$ cat src/rtl/mips_pkg.sv
// Shared types and constants for the multicycle MIPS memory path.
// Used by the memory access sequencer and its counter.
package mips_pkg;

  localparam int WORD_W = 32;
  localparam int ADDR_W = 32;
  localparam logic [1:0] ALIGN_MASK = 2'b11;

  typedef enum logic [1:0] {
    IDLE,
    READ_WAIT,
    WRITE_HOLD,
    RESP
  } mau_state_t;

  typedef struct packed {
    logic [ADDR_W-1:0] addr;
    logic [WORD_W-1:0] wdata;
    logic              instr;
  } mau_req_t;

  function automatic logic is_misaligned(
    input logic [ADDR_W-1:0] a
  );
    return (a[1:0] & ALIGN_MASK) != 2'b00;
  endfunction

endpackage

$ cat src/rtl/mau_counter.sv
// Loadable down-counter with zero flag.
// Times both the read latency and the store hold.
module mau_counter #(
  parameter int W = 3
) (
  input  logic         Clk,
  input  logic         Reset_n,
  input  logic         load,
  input  logic [W-1:0] init,
  input  logic         dec,
  output logic         zero
);

  logic [W-1:0] cnt;

  always_ff @(posedge Clk or negedge Reset_n) begin
    if (!Reset_n) begin
      cnt <= '0;
    end else if (load) begin
      cnt <= init;
    end else if (dec) begin
      cnt <= cnt - W'(1);
    end
  end

  assign zero = (cnt == '0);

endmodule

$ cat src/rtl/mem_access_unit.sv
// Memory access sequencer: one load/store at a time to a
// synchronous word memory, with IR/MDR capture and done pulse.
module mem_access_unit
  import mips_pkg::*;
#(
  parameter int RD_LAT = 2,
  parameter int WR_CYC = 2
) (
  input  logic              Clk,
  input  logic              Reset_n,
  input  logic              req_valid,
  output logic              req_ready,
  input  logic              req_wr,
  input  logic              req_instr,
  input  logic [ADDR_W-1:0] req_addr,
  input  logic [WORD_W-1:0] req_wdata,
  output logic [ADDR_W-1:0] mem_addr,
  output logic [WORD_W-1:0] mem_wdata,
  output logic              mem_wr,
  input  logic [WORD_W-1:0] mem_rdata,
  output logic              rsp_done,
  output logic              rsp_err,
  output logic              err_sticky,
  output logic [WORD_W-1:0] ir_q,
  output logic [WORD_W-1:0] mdr_q
);

  mau_state_t state;
  mau_req_t   req_q;

  logic       cnt_zero;
  logic       cnt_load;
  logic       cnt_dec;
  logic [2:0] cnt_init;
  logic       accept;

  assign accept   = (state == IDLE) && req_valid;
  assign cnt_load = accept && !is_misaligned(req_addr);
  assign cnt_init = req_wr ? 3'(WR_CYC - 1) : 3'(RD_LAT - 1);
  assign cnt_dec  = ((state == READ_WAIT) ||
                     (state == WRITE_HOLD)) && !cnt_zero;

  mau_counter #(
    .W(3)
  ) u_cnt (
    .Clk    (Clk),
    .Reset_n(Reset_n),
    .load   (cnt_load),
    .init   (cnt_init),
    .dec    (cnt_dec),
    .zero   (cnt_zero)
  );

  assign mem_addr  = req_q.addr;
  assign mem_wdata = req_q.wdata;

  always_ff @(posedge Clk or negedge Reset_n) begin
    if (!Reset_n) begin
      state      <= IDLE;
      req_q      <= '0;
      req_ready  <= 1'b1;
      mem_wr     <= 1'b0;
      rsp_done   <= 1'b0;
      rsp_err    <= 1'b0;
      err_sticky <= 1'b0;
      ir_q       <= '0;
      mdr_q      <= '0;
    end else begin
      unique case (state)
        IDLE: begin
          if (req_valid) begin
            req_q <= '{addr:  req_addr,
                       wdata: req_wdata,
                       instr: req_instr};
            req_ready <= 1'b0;
            if (is_misaligned(req_addr)) begin
              state      <= RESP;
              rsp_done   <= 1'b1;
              rsp_err    <= 1'b1;
              err_sticky <= 1'b1;
            end else if (req_wr) begin
              state  <= WRITE_HOLD;
              mem_wr <= 1'b1;
            end else begin
              state <= READ_WAIT;
            end
          end
        end
        READ_WAIT: begin
          if (cnt_zero) begin
            if (req_q.instr) ir_q <= mem_rdata;
            else             mdr_q <= mem_rdata;
            state    <= RESP;
            rsp_done <= 1'b1;
          end
        end
        WRITE_HOLD: begin
          if (cnt_zero) begin
            mem_wr   <= 1'b0;
            state    <= RESP;
            rsp_done <= 1'b1;
          end
        end
        RESP: begin
          rsp_done  <= 1'b0;
          rsp_err   <= 1'b0;
          req_ready <= 1'b1;
          state     <= IDLE;
        end
        default: state <= IDLE;
      endcase
    end
  end

endmodule

$ cat config.mk
export PLATFORM = ihp-sg13g2
export DESIGN_NAME = mem_access_unit
export DESIGN_NICKNAME = d
export VERILOG_FILES = /design/src/rtl/mips_pkg.sv /design/src/rtl/mau_counter.sv /design/src/rtl/mem_access_unit.sv
export SDC_FILE = /design/constraint.sdc
export NUM_CORES = 1
export LEC_CHECK = 0
export BUFFER_PORTS_ARGS = -buffer_cell sg13g2_buf_2
export CAP_MARGIN = 20
export CORE_ASPECT_RATIO = 0.75
export CORE_UTILIZATION = 25
export CTS_CLUSTER_SIZE = 5
export DETAILED_ROUTE_END_ITERATION = 10
export HOLD_SLACK_MARGIN = 0.06
export PLACE_DENSITY_LB_ADDON = 0.15
export SLEW_MARGIN = 10
export SYNTH_ARGS = -nofsm -noshare
export SYNTH_HDL_FRONTEND = slang
export SYNTH_SLANG_ARGS = --single-unit
$ cat constraint.sdc
create_clock -name Clk -period 3.2 [get_ports Clk]
set_clock_uncertainty 0.15 [all_clocks]
set_input_delay 0.16 -clock Clk [delete_from_list [all_inputs] [get_ports Clk]]
set_output_delay 0.16 -clock Clk [all_outputs]
set_load 0.01 [all_outputs]
# Word-level counts from Yosys, hierarchy flattened
# Cells that the tools add are included.
[totals]
latch_bits = 0
ff_bits = 139
n_memories = 0
elab_cells = 64
ram_bits = 0
mem_bits_ro = 0
output_inout_bits = 133
[op_classes]
div = 0
bitwise_logic = 1
addsub = 1
muxes = 19
n_eq_ne = 9
mul = 0
shifts = 0
reduce_logical = 22
magnitude_cmp = 0
[op_table]
columns = ["operator", "n"]
rows = [
  ["3-bit AND reduction", 5],
  ["1-bit two-way mux", 8],
  ["2-bit two-way mux", 4],
  ["2-bit inequality test (second input constant)", 4],
  ["2-bit nonzero test", 4],
  ["3-bit two-way mux", 2],
  ["1-bit one-hot mux with 2 select lines", 3],
  ["2-bit one-hot mux with 3 select lines", 1],
  ["2-bit AND reduction", 3],
  ["5-bit AND reduction", 1],
  ["2-bit == test (second input constant)", 2],
  ["2-bit by 1-bit inequality test with 1-bit output (second input constant)", 2],
  ["1-bit logical AND", 3],
  ["3-bit zero test", 1],
  ["1-bit one-hot mux with 3 select lines", 1],
  ["3-bit by 1-bit subtractor with 3-bit output (second input constant)", 1],
  ["2-bit by 1-bit == test with 1-bit output (second input constant)", 1],
  ["1-bit zero test", 2],
  ["2-bit zero test", 1],
  ["2-bit OR reduction", 1],
  ["1-bit logical OR", 1],
  ["1-bit NOT", 1],
]

# Logic depth before layout (Yosys ltp)
# Gate-level depths: netlist of run 1.
[depth]
ltp_word = 5
ltp_mapped = 5
ltp_nobuf = 3

# Cells and area by module
# Synthesis of run 1 repeated with hierarchy kept, for this count alone.
[unflattened]
hier_cells = 397
hier_area_um2 = 10405.5
[modules_own_cells]
columns = ["mod", "n_inst", "area_each_um2", "seq_area_each_um2", "cells_per_inst"]
rows = [
  ["mem_access_unit", 1, 10124.2, 6662.5, 381],
  ["mau_counter", 1, 281.2, 147.0, 16],
]

# Worst setup path before layout of run 1
# Ideal clock, no wire load.
[synth_timing]
path_type = "flip-flop to flip-flop"
from = "register u_cnt.cnt[0]"
to = "register mdr_q[0]"
setup_time_ns = 0.122
arrival_time_ns = 0.990
required_time_ns = 2.928
slack_ns = 1.938
stages_incl_launch_ff = 5
path_cell_list = "dfrbpq_1 or3_1 nor4_2 buf_8 mux2_1"
[synth_between]
elab_chain_len = 2
[synth_lines]
columns = ["item", "line", "source"]
rows = [
  ["start, declared", "mau_counter.sv:14", "logic [W-1:0] cnt;"],
  ["start signal, assigned", "mau_counter.sv:20", "cnt <= init;"],
  ["start signal, assigned", "mau_counter.sv:22", "cnt <= cnt - W'(1);"],
  ["3-bit zero test", "mau_counter.sv:26", "assign zero = (cnt == '0);"],
  ["3-bit AND reduction (no line)", "n/a", ""],
  ["end signal, assigned", "mem_access_unit.sv:92", "else mdr_q <= mem_rdata;"],
  ["end, declared", "mem_access_unit.sv:25", "output logic [WORD_W-1:0] mdr_q"],
]
# Every way passes these cells.
# A chain may end at the register's enable or synchronous reset.

# Worst setup path in the final report of run 1
[layout_timing]
from = "register state[1]"
to = "register req_q (netlist bit mem_wdata[9])"
[layout_between]
elab_chain_len = 2
[layout_lines]
columns = ["item", "line", "source"]
rows = [
  ["start, declared", "mem_access_unit.sv:28", "mau_state_t state;"],
  ["start signal, assigned", "mem_access_unit.sv:59", "state <= IDLE;"],
  ["start signal, assigned", "mem_access_unit.sv:77", "state <= RESP;"],
  ["start signal, assigned", "mem_access_unit.sv:82", "state <= WRITE_HOLD;"],
  ["2-bit zero test", "mem_access_unit.sv:69", "unique case (state)"],
  ["2-bit AND reduction (no line)", "n/a", ""],
  ["end signal, assigned", "mem_access_unit.sv:72", "req_q <= '{addr: req_addr,"],
  ["end, declared", "mem_access_unit.sv:29", "mau_req_t req_q;"],
]
# Every way passes these cells.

==> impl_metrics.env, run 1 <==
export IMPL_rr_worst_depth=6
export IMPL_first_pass_iters=4
export IMPL_multi_input_area_sq_um=2752
export IMPL_nets=840
export IMPL_dieHeight_microns=211.0
export IMPL_path_cells="nor2_1, and2_1, buf_1, buf_1, buf_1, mux2_1"
export IMPL_min_period_over_period_pct=58.63
export IMPL_postCtsSetupBuffers=0
export IMPL_syn_num_nets=492
export IMPL_hold_viol=0
export IMPL_drive_above_1_share_pct=39.04
export IMPL_cts_htree_levels=5
export IMPL_synth_flop_cell="dfrbpq_1"
export IMPL_ys_ff_latch=139
export IMPL_routabilityCongestion=0.5565
export IMPL_hpwlAfterDp_microns=18220
export IMPL_dr_total_vias=4031
export IMPL_grt_pass1_vias=4654
export IMPL_use_metal3_pct=8.667
export IMPL_status="finished, violations left"
export IMPL_num_fill_cells=2482
export IMPL_comb_power_share_pct=24.4
export IMPL_power_frac_seq_pct=48.6
export IMPL_regArea_sq_um=6809
export IMPL_clock_latency_ns=0.36
export IMPL_leakage_uw=1.731
export IMPL_irDropWorstVdd_mv=3.681
export IMPL_max_clock_path_buffers=3
export IMPL_swShare_pct=21.83
export IMPL_crit_arrival_ns=1.97
export IMPL_use_metal4_pct=0
export IMPL_cts_tree="built"
export IMPL_required_ns=3.29
export IMPL_path_delay_family="buffers and inverters"
export IMPL_relSlewSlack_pct=84.37
export IMPL_crit_type="flip-flop to flip-flop"
export IMPL_period_needed_ns=1.876
export IMPL_drc=0
export IMPL_postPlaceCellArea_sq_um=12010
export IMPL_internal_power_uw=6158
export IMPL_powerDensity_nw_per_um2=517.1
export IMPL_cts_root_buf="buf_8"
export IMPL_drv_slew=0
export IMPL_yosys_area_top_type_share_pct=65.95
export IMPL_critPathMaxFanout=8
export IMPL_clk_pin_slew_ns=0.03
export IMPL_synthTopCellsByCount="139 x dfrbpq_1, 127 x mux2_1, 64 x buf_1"
export IMPL_die_w_microns=269.7
export IMPL_netlist_top_cells_area="dfrbpq_1 66%, mux2_1 22%, buf_1 4.5%, buf_8 1.8%, o21ai_1 0.70%"
export IMPL_dp_cells=586
export IMPL_num_rows=46
export IMPL_clock_fmax_mhz=533.0
export IMPL_post_cts_resize_count=0
export IMPL_synth_area_sq_um=10330
export IMPL_rsz0062_at_grt="no"
export IMPL_hold_class="flip-flop to flip-flop"
export IMPL_via_per_inst=5.389
export IMPL_synth_cells=391
export IMPL_final_cell_area_sq_um=15240
export IMPL_wl_per_cell_microns=32.39
export IMPL_cts_made_buffers=49
export IMPL_path_buf_inv=3
export IMPL_drv_fanout=1
export IMPL_grt_overflow_total=0
export IMPL_gr_usage_all_layers_pct=5.577
export IMPL_core_sq_um=40730
export IMPL_antenna_found_initial=0
export IMPL_worst_pin_slew_ns=0.3920
export IMPL_grt_max_degree=17
export IMPL_synth_most_common_cell="dfrbpq_1"
export IMPL_cts_hold_buf=102
export IMPL_cts_sinks=139
export IMPL_tap_cell_count=0
export IMPL_diodes=0
export IMPL_area_growth_pct=47.55
export IMPL_synth_distinct_cells=28
export IMPL_yosysWarnings=1
export IMPL_finalPower_uw=7879
export IMPL_max_cap_violations=0
export IMPL_drt_total_wl_microns=24220
export IMPL_cp_end_kind="flip-flop"
export IMPL_busiest_layer="Metal2"
export IMPL_cpMaxStageDelayCell="buf_1"
export IMPL_cp_num_cells=6
export IMPL_yosysTopAreaCell="dfrbpq_1"
export IMPL_die_area_sq_um=56900
export IMPL_start_kind="flip-flop"
export IMPL_numPortBuffers=233
export IMPL_whs_path_depth=2
export IMPL_grt_pass1_wl_microns=35990
export IMPL_synth_avg_cell_area_sq_um=26.41
export IMPL_metal2_usage_pct=14.20
export IMPL_synth_seq_area_share_pct=65.95
export IMPL_max_stage_delay_ns=0.26
export IMPL_instances_no_fill=748
export IMPL_finalSetupViolCount=0
export IMPL_cp_common_cell="buf_1"
export IMPL_clock_power_share_pct=27.0
export IMPL_antenna_left=0
export IMPL_setup_tns_ns=0
export IMPL_pin_count=234
export IMPL_switchingPower_uw=1720
export IMPL_drt_iter0_markers=134
export IMPL_initial_utilization_pct=25.35
export IMPL_violations="max-fanout violations"
==> stage by stage <==
stage	setup WS, ns	hold WS, ns	util, %
after floorplan	1.938	0.1070	-
after global placement	1.407	0.1405	29.48
after detailed placement	1.325	0.1420	29.48
after CTS	1.331	0.1375	37.41
after global routing	1.156	0.1469	37.41
final	1.324	0.1438	37.41
==> flip-flops by register name (all words and copies together), names as in the netlist <==
register,count
state,2
rsp_done,1
mdr_q,32
err_sticky,1
ir_q,32
req_q,1
mem_wr,1
mem_addr,32
u_cnt.cnt,3
rsp_err,1
mem_wdata,32
req_ready,1
==> cells in the final DEF (no fill, tap or decap), drive strengths merged <==
master / count
buf: 322
dfrbpq: 139
mux2: 129
dlygate4sd3: 102
inv: 17
o21ai: 8
nand2: 5
nor2: 4
nor3: 4
a22oi: 3
or3: 3
nand3: 2
nor4: 1
and4: 1
or2: 1
and2: 1
xnor2: 1
or4: 1
a21o: 1
and3: 1
a221oi: 1
nand4: 1
==> worst register-to-register path, stage by stage, from the launching register on <==
cell and delay, ns:
dfrbpq_1 0.24, nor2_1 0.23, and2_1 0.22, buf_1 0.19, buf_1 0.25, buf_1 0.26, mux2_1 0.21
==> path summary, 6_finish.rpt <==
path	startpoint	endpoint	slack, ns
max in group asynchronous	Reset_n	mem_addr[16]$_DFFE_PN0P_	1.80
hold reg to reg	rsp_err$_DFFE_PN0P_	rsp_err$_DFFE_PN0P_	0.14
hold / removal	rsp_err$_DFFE_PN0P_	rsp_err$_DFFE_PN0P_	0.14
min in group asynchronous	Reset_n	mem_wdata[13]$_DFFE_PN0P_	0.26
setup reg to reg	state[1]$_DFFE_PN0P_	mem_wdata[9]$_DFFE_PN0P_	1.32
setup / recovery	state[1]$_DFFE_PN0P_	mem_wdata[9]$_DFFE_PN0P_	1.32
==> cells by family after synthesis <==
group | Yosys count | synth area share (%)
AOI/OAI and AO/OA | 13 | 1.282
xor gates and xnor gates | 1 | 0.1406
buffers and inverters | 84 | 7.398
DFF | 139 | 65.95
muxes | 129 | 22.70
and+or+nand+nor | 25 | 2.530
==> per-layer routing <==
layer,vias to the layer above,wire [microns],part of all wire [%]
Metal3,18,10260,42
Metal5,-,0,0
Metal4,0,81,0.33
Metal2,1896,13880,57
Metal1,2117,-,-
==> power by group through the flow <==
| stage | Sequential (uW) | Clock [uW] | Combinational, uW |
|---|---|---|---|
| after floorplan | 3830 | 0 | 1120 |
| after global placement | 3840 | 0 | 1850 |
| after detailed placement | 3850 | 0 | 1860 |
| after CTS | 3840 | 2170 | 1960 |
| after global routing | 3900 | 2260 | 2080 |
| final | 3830 | 2130 | 1920 |
==> final cells by class <==
cell class | instances | share of cell area [%]
flip-flops and latches | 139 | 44.69
repair buffers | 375 | 26.75
multi-input cells | 168 | 18.07
clock buffers | 49 | 9.873
clock inverters | 11 | 0.3930
inverters | 6 | 0.2263
Power figures use the tool's default switching activity.
==> inputs of run 2 (changes only) <==
==> constraint.sdc (replaced) <==
create_clock -name Clk -period 1.9 [get_ports Clk]
set_clock_uncertainty 0.15 [all_clocks]
set_input_delay 0.095 -clock Clk [delete_from_list [all_inputs] [get_ports Clk]]
set_output_delay 0.095 -clock Clk [all_outputs]
set_load 0.01 [all_outputs]
==> run 2 against run 1 <==
  * The flow still finishes with violations (max-fanout violations)
  * Die area stayed put
  * Clock power is 67% higher
  * Fmax is 19% higher
  * Non-clock buffer count is 17 higher
  * Global-route usage is 0.11 points lower
  * Final area is 1.5% higher
  * First-iteration DRC count is 19% lower
  * Final cell count is 2.3% higher
  * Sequential share of layout area is 0.67 points lower
  * Critical path type unchanged
==> impl_metrics.env, run 2 (same netlist as run 1, synthesis figures left out) <==
export IMPL_antenna_left=0
export IMPL_wl_per_cell_microns=31.42
export IMPL_clock_fmax_mhz=635.0
export IMPL_postCtsSetupBuffers=0
export IMPL_period_needed_ns=1.575
export IMPL_dieHeight_microns=211.0
export IMPL_hold_viol=0
export IMPL_numPortBuffers=233
export IMPL_crit_type="flip-flop to flip-flop"
export IMPL_cts_hold_buf=108
export IMPL_max_stage_delay_ns=0.38
export IMPL_core_sq_um=40730
export IMPL_irDropWorstVdd_mv=5.493
export IMPL_max_cap_violations=0
export IMPL_crit_arrival_ns=1.66
export IMPL_drive_above_1_share_pct=39.61
export IMPL_relSlewSlack_pct=90.37
export IMPL_drt_total_wl_microns=24030
export IMPL_whs_path_depth=3
export IMPL_worst_pin_slew_ns=0.2413
export IMPL_drv_fanout=1
export IMPL_rsz0062_at_grt="no"
export IMPL_die_area_sq_um=56900
export IMPL_pin_count=234
export IMPL_drc=0
export IMPL_num_rows=46
export IMPL_start_kind="flip-flop"
export IMPL_grt_pass1_vias=4712
export IMPL_antenna_found_initial=0
export IMPL_final_cell_mix="244 x buf_2, 139 x dfrbpq_1, 127 x mux2_1"
export IMPL_clock_latency_ns=0.36
export IMPL_nets=857
export IMPL_cts_made_buffers=49
export IMPL_cts_htree_levels=5
export IMPL_grt_max_degree=17
export IMPL_path_cells="nor2_1, and2_1, buf_4, mux2_1, dlygate4sd3_1"
export IMPL_cts_sinks=139
export IMPL_rr_worst_depth=5
export IMPL_initial_utilization_pct=25.35
export IMPL_grt_overflow_total=0
export IMPL_cts_root_buf="buf_8"
export IMPL_drt_iter0_markers=108
export IMPL_max_clock_path_buffers=3
export IMPL_dr_total_vias=4048
export IMPL_gr_usage_all_layers_pct=5.463
export IMPL_tap_cell_count=0
export IMPL_required_ns=1.99
export IMPL_grt_pass1_wl_microns=35580
export IMPL_cp_end_kind="flip-flop"
export IMPL_wl_metal4_microns=72
export IMPL_routedLengthmetal2_microns=13790
export IMPL_first_pass_iters=4
export IMPL_drv_slew=0
export IMPL_diodes=0
export IMPL_routabilityCongestion=0.5371
export IMPL_clk_pin_slew_ns=0.03
export IMPL_cts_tree="built"
export IMPL_num_fill_cells=2453
export IMPL_cpMaxStageDelayCell="dlygate4sd3_1"
export IMPL_critPathMaxFanout=7
export IMPL_via_per_inst=5.292
export IMPL_min_period_over_period_pct=82.88
export IMPL_leakage_uw=1.731
export IMPL_status="finished, violations left"
export IMPL_die_w_microns=269.7
export IMPL_regArea_sq_um=6809
export IMPL_violations="max-fanout violations"
export IMPL_hpwlAfterDp_microns=18290
export IMPL_final_common_cell="buf_2"
export IMPL_hold_class="input pin to flip-flop"
export IMPL_metal3WireLength_microns=10170
export IMPL_finalPower_uw=13360
export IMPL_multi_input_area_sq_um=2752
export IMPL_area_growth_pct=49.80
export IMPL_setup_tns_ns=0
export IMPL_powerDensity_nw_per_um2=863.7
export IMPL_post_cts_resize_count=0
export IMPL_finalSetupViolCount=0
## run 2: changes by cell type in the layout (fill, tap and decap cells not counted)
cell	change
dlygate4sd3_1	+6
buf_2	+8
buf_4	+1
buf_8	+2
## run 2: final timing paths
check | startpoint | end | slack, ns
worst max-delay path | state[1]$_DFFE_PN0P_ | mem_wdata[24]$_DFFE_PN0P_ | 0.33
worst min-delay path | req_wdata[20] | mem_wdata[20]$_DFFE_PN0P_ | 0.13
worst max register to register | state[1]$_DFFE_PN0P_ | mem_wdata[24]$_DFFE_PN0P_ | 0.33
worst min register to register | rsp_err$_DFFE_PN0P_ | rsp_err$_DFFE_PN0P_ | 0.14
max in group asynchronous | Reset_n | mem_addr[14]$_DFFE_PN0P_ | 0.77
min in group asynchronous | Reset_n | mem_wdata[4]$_DFFE_PN0P_ | 0.25
## run 2: critical path: cells and delay by family (launching register included)
kind	cells	cell delay (ns)
buf+inv	2	0.51
flops	1	0.23
mux	1	0.17
simple gates	2	0.39
## run 2: routing by layer
layer | track usage (%) | part of all wire [%]
Metal5 | 0 | 0
Metal4 | 0 | 0.30
Metal2 | 13.77 | 57
Metal3 | 8.602 | 42
## run 2: stage by stage
stage	hold slack, ns	cells	utilization [%]	cell area, sq um	setup WS (ns)
after CTS	0.09742	765	37.98	15470	0.3063
final	0.1313	765	37.98	15470	0.3252
after floorplan	0.04201	391	-	10330	0.6384
after detailed placement	0.1348	597	29.81	12140	0.3807
after global routing	0.1043	765	37.98	15470	0.2196
after global placement	0.1336	597	29.81	12140	0.4367
## run 2: where the power goes
group          switching (uW)  internal (uW)
clock                    1050           2510
sequential                520           5940
combinational            1310           2020
total                    2880          10500
## run 2: final cells by class
type	count	share of cell area, %
Clock buffer	49	9.724
Clock inverter	11	0.3871
Inverter	6	0.2229
Multi-Input combinational cell	168	17.79
Sequential cell	139	44.02
Timing Repair Buffer	392	27.85
==> inputs of run 3 (changes only) <==
--- a/config.mk
+++ b/config.mk
@@ -5,6 +5,7 @@
 export SDC_FILE = /design/constraint.sdc
 export NUM_CORES = 1
 export LEC_CHECK = 0
+export ABC_AREA = 1
 export BUFFER_PORTS_ARGS = -buffer_cell sg13g2_buf_2
 export CAP_MARGIN = 20
 export CORE_ASPECT_RATIO = 0.75
==> constraint.sdc (replaced) <==
create_clock -name Clk -period 1.4 [get_ports Clk]
set_clock_uncertainty 0.15 [all_clocks]
set_input_delay 0.07 -clock Clk [delete_from_list [all_inputs] [get_ports Clk]]
set_output_delay 0.07 -clock Clk [all_outputs]
set_load 0.01 [all_outputs]
==> run 3 against run 2 <==
  * The run still ends with max-fanout violations unresolved
  * Non-clock buffer count grew 10
  * Routed wire length grew 4.9%
  * Synthesized cell count grew 29%
  * Die area grew 0.73%
  * Flip-flop and latch count is the same
  * Final cell count grew 15%
  * Sequential share of layout area shrank 0.53 points
  * Critical path depth is the same
  * Register-to-register slack lost 0.24 ns
  * Critical endpoint is now mem_addr[22]$_DFFE_PN0P_
  * Largest cell class unchanged
  * Largest power group unchanged
==> impl_metrics.env, run 3 <==
export IMPL_routabilityCongestion=0.5448
export IMPL_yosysTopAreaCell="dfrbpq_1"
export IMPL_min_period_over_period_pct=93.98
export IMPL_dr_total_vias=4585
export IMPL_grt_max_degree=17
export IMPL_use_metal4_pct=0
export IMPL_cts_tree="built"
export IMPL_period_needed_ns=1.316
export IMPL_initial_utilization_pct=25.47
export IMPL_num_fill_cells=2570
export IMPL_die_area_sq_um=57320
export IMPL_cts_made_buffers=49
export IMPL_relSlewSlack_pct=90.29
export IMPL_drv_fanout=1
export IMPL_clk_pin_slew_ns=0.03
export IMPL_grt_pass1_vias=5222
export IMPL_synth_flop_cell="dfrbpq_1"
export IMPL_powerDensity_nw_per_um2=1156
export IMPL_synthTopCellsByCount="139 x dfrbpq_1, 79 x nand2_1, 68 x buf_1, 68 x o21ai_1, 65 x mux2_1"
export IMPL_dieHeight_microns=211.8
export IMPL_final_common_cell="buf_2"
export IMPL_yosys_area_top_type_share_pct=65.38
export IMPL_via_per_inst=5.198
export IMPL_nets=974
export IMPL_cts_root_buf="buf_8"
export IMPL_cp_end_kind="flip-flop"
export IMPL_final_cell_area_sq_um=15650
export IMPL_syn_num_nets=606
export IMPL_wl_per_cell_microns=28.60
export IMPL_hpwlAfterDp_microns=19320
export IMPL_grt_overflow_total=0
export IMPL_diodes=0
export IMPL_worst_pin_slew_ns=0.2436
export IMPL_metal2_usage_pct=14.36
export IMPL_cts_sinks=139
export IMPL_required_ns=1.50
export IMPL_synth_cells=505
export IMPL_hold_viol=0
export IMPL_crit_type="flip-flop to flip-flop"
export IMPL_gr_usage_all_layers_pct=5.761
export IMPL_max_clock_path_buffers=3
export IMPL_routedLengthmetal2_microns=14370
export IMPL_netlist_top_cells_area="dfrbpq_1 65%, mux2_1 11%, o21ai_1 5.9%, nand2_1 5.5%, buf_1 4.7%"
export IMPL_numPortBuffers=233
export IMPL_tap_cell_count=0
export IMPL_crit_arrival_ns=1.41
export IMPL_die_w_microns=270.7
export IMPL_max_cap_violations=0
export IMPL_irDropWorstVdd_mv=15.76
export IMPL_ys_ff_latch=139
export IMPL_num_rows=46
export IMPL_first_pass_iters=4
export IMPL_leakage_uw=1.708
export IMPL_violations="max-fanout violations"
export IMPL_drv_slew=0
export IMPL_yosysWarnings=1
export IMPL_status="finished, violations left"
export IMPL_final_cell_mix="249 x buf_2, 139 x dfrbpq_1, 102 x dlygate4sd3_1"
export IMPL_setup_tns_ns=0
export IMPL_drt_total_wl_microns=25220
export IMPL_synth_seq_area_share_pct=65.38
export IMPL_drc=0
export IMPL_rsz0062_at_grt="no"
export IMPL_wl_metal4_microns=112
export IMPL_synth_most_common_cell="dfrbpq_1"
export IMPL_drt_iter0_markers=150
export IMPL_drive_above_1_share_pct=35.37
export IMPL_area_growth_pct=50.31
export IMPL_finalPower_uw=18090
export IMPL_metal3WireLength_microns=10740
export IMPL_core_sq_um=40900
export IMPL_pin_count=234
export IMPL_cts_htree_levels=5
export IMPL_busiest_layer="Metal2"
export IMPL_synth_area_sq_um=10410
export IMPL_clock_fmax_mhz=760.0
export IMPL_grt_pass1_wl_microns=37860
export IMPL_critPathMaxFanout=7
export IMPL_antenna_found_initial=0
export IMPL_clock_latency_ns=0.36
export IMPL_antenna_left=0
export IMPL_synth_distinct_cells=21
export IMPL_finalSetupViolCount=0
export IMPL_hold_class="input pin to flip-flop"
export IMPL_postPlaceCellArea_sq_um=12400
export IMPL_start_kind="flip-flop"
export IMPL_synth_avg_cell_area_sq_um=20.62
export IMPL_use_metal3_pct=9.184
run 3: cell types whose count changed after synthesis, moves of 3 or more:
cell,previous run,this run
nand2_1,5,79
mux2_1,127,65
o21ai_1,8,68
inv_1,5,42
buf_4,4,16
buf_8,8,0
buf_1,64,68
a21oi_1,0,3
a22oi_1,3,0
nor2_1,4,7
nor3_1,3,0
run 3: cells by family after synthesis:
logic type / Yosys count / synth area share [%]
AOI/OAI and AO/OA: 73 / 6.446
xor gates and xnor gates: 2 / 0.2787
buffers and inverters: 127 / 9.251
DFF: 139 / 65.38
muxes: 65 / 11.32
and+or+nand+nor: 99 / 7.317
run 3: worst paths after layout:
path | depth (start not counted) | start | slack, ns | endpoint
max in group asynchronous | 4 | Reset_n | 0.45 | mem_wdata[7]$_DFFE_PN0P_
hold / removal | 3 | req_addr[8] | 0.10 | mem_addr[8]$_DFFE_PN0P_
setup reg to reg | 5 | state[0]$_DFFE_PN0P_ | 0.08 | mem_addr[22]$_DFFE_PN0P_
setup / recovery | 5 | state[0]$_DFFE_PN0P_ | 0.08 | mem_addr[22]$_DFFE_PN0P_
min in group asynchronous | 3 | Reset_n | 0.33 | state[1]$_DFFE_PN0P_
hold reg to reg | 2 | mdr_q[6]$_DFFE_PN0P_ | 0.14 | mdr_q[6]$_DFFE_PN0P_
run 3: cell type report:
class	instances	area [sq um]	share of cell area, %
clock buffers	49	1504	9.608
multi-input cells	239	2649	16.92
repair buffers	402	4404	28.13
flip-flops and latches	139	6809	43.50
clock inverters	11	59.88	0.3825
inverters	42	228.6	1.460
run 3: power by group:
part	switching (uW)	total (uW)	internal, uW
Clock	1470	4880	3410
Combinational	2060	4420	2360
Sequential	689	8790	8100
Total	4220	18100	13900
run 3: timing repair:
action / in CTS / in global routing
hold endpoints to repair: 163 / 0
endpoints found under the setup margin: 0 / 7
setup buffers: 0 / 1
gates resized for setup: 0 / 3
hold buffers: 102 / 0
run 3: stage by stage:
step	util (%)	hold WS (ns)	setup slack, ns	std cells
2_1_floorplan	-	0.01701	0.3078	505
3_3_place_gp	30.32	0.1100	0.1594	719
3_5_place_dp	30.32	0.1113	0.1100	719
4_1_cts	38.22	0.06348	0.04108	881
5_1_grt	38.28	0.06714	0.02057	882
6_report	38.28	0.1021	0.08429	882
run 3: critical path: stages (launching register included):
cell and delay [ns]:
dfrbpq_1 0.17, buf_2 0.10, nor3_2 0.11, buf_8 0.12, mux2_1 0.16, dlygate4sd3_1 0.39
run 3: metal layers:
metal / vias up / share of wire (%)
Metal2: 2123 / 57
Metal3: 20 / 43
Metal4: 0 / 0.44
Metal5: - / 0
Metal1: 2442 / -
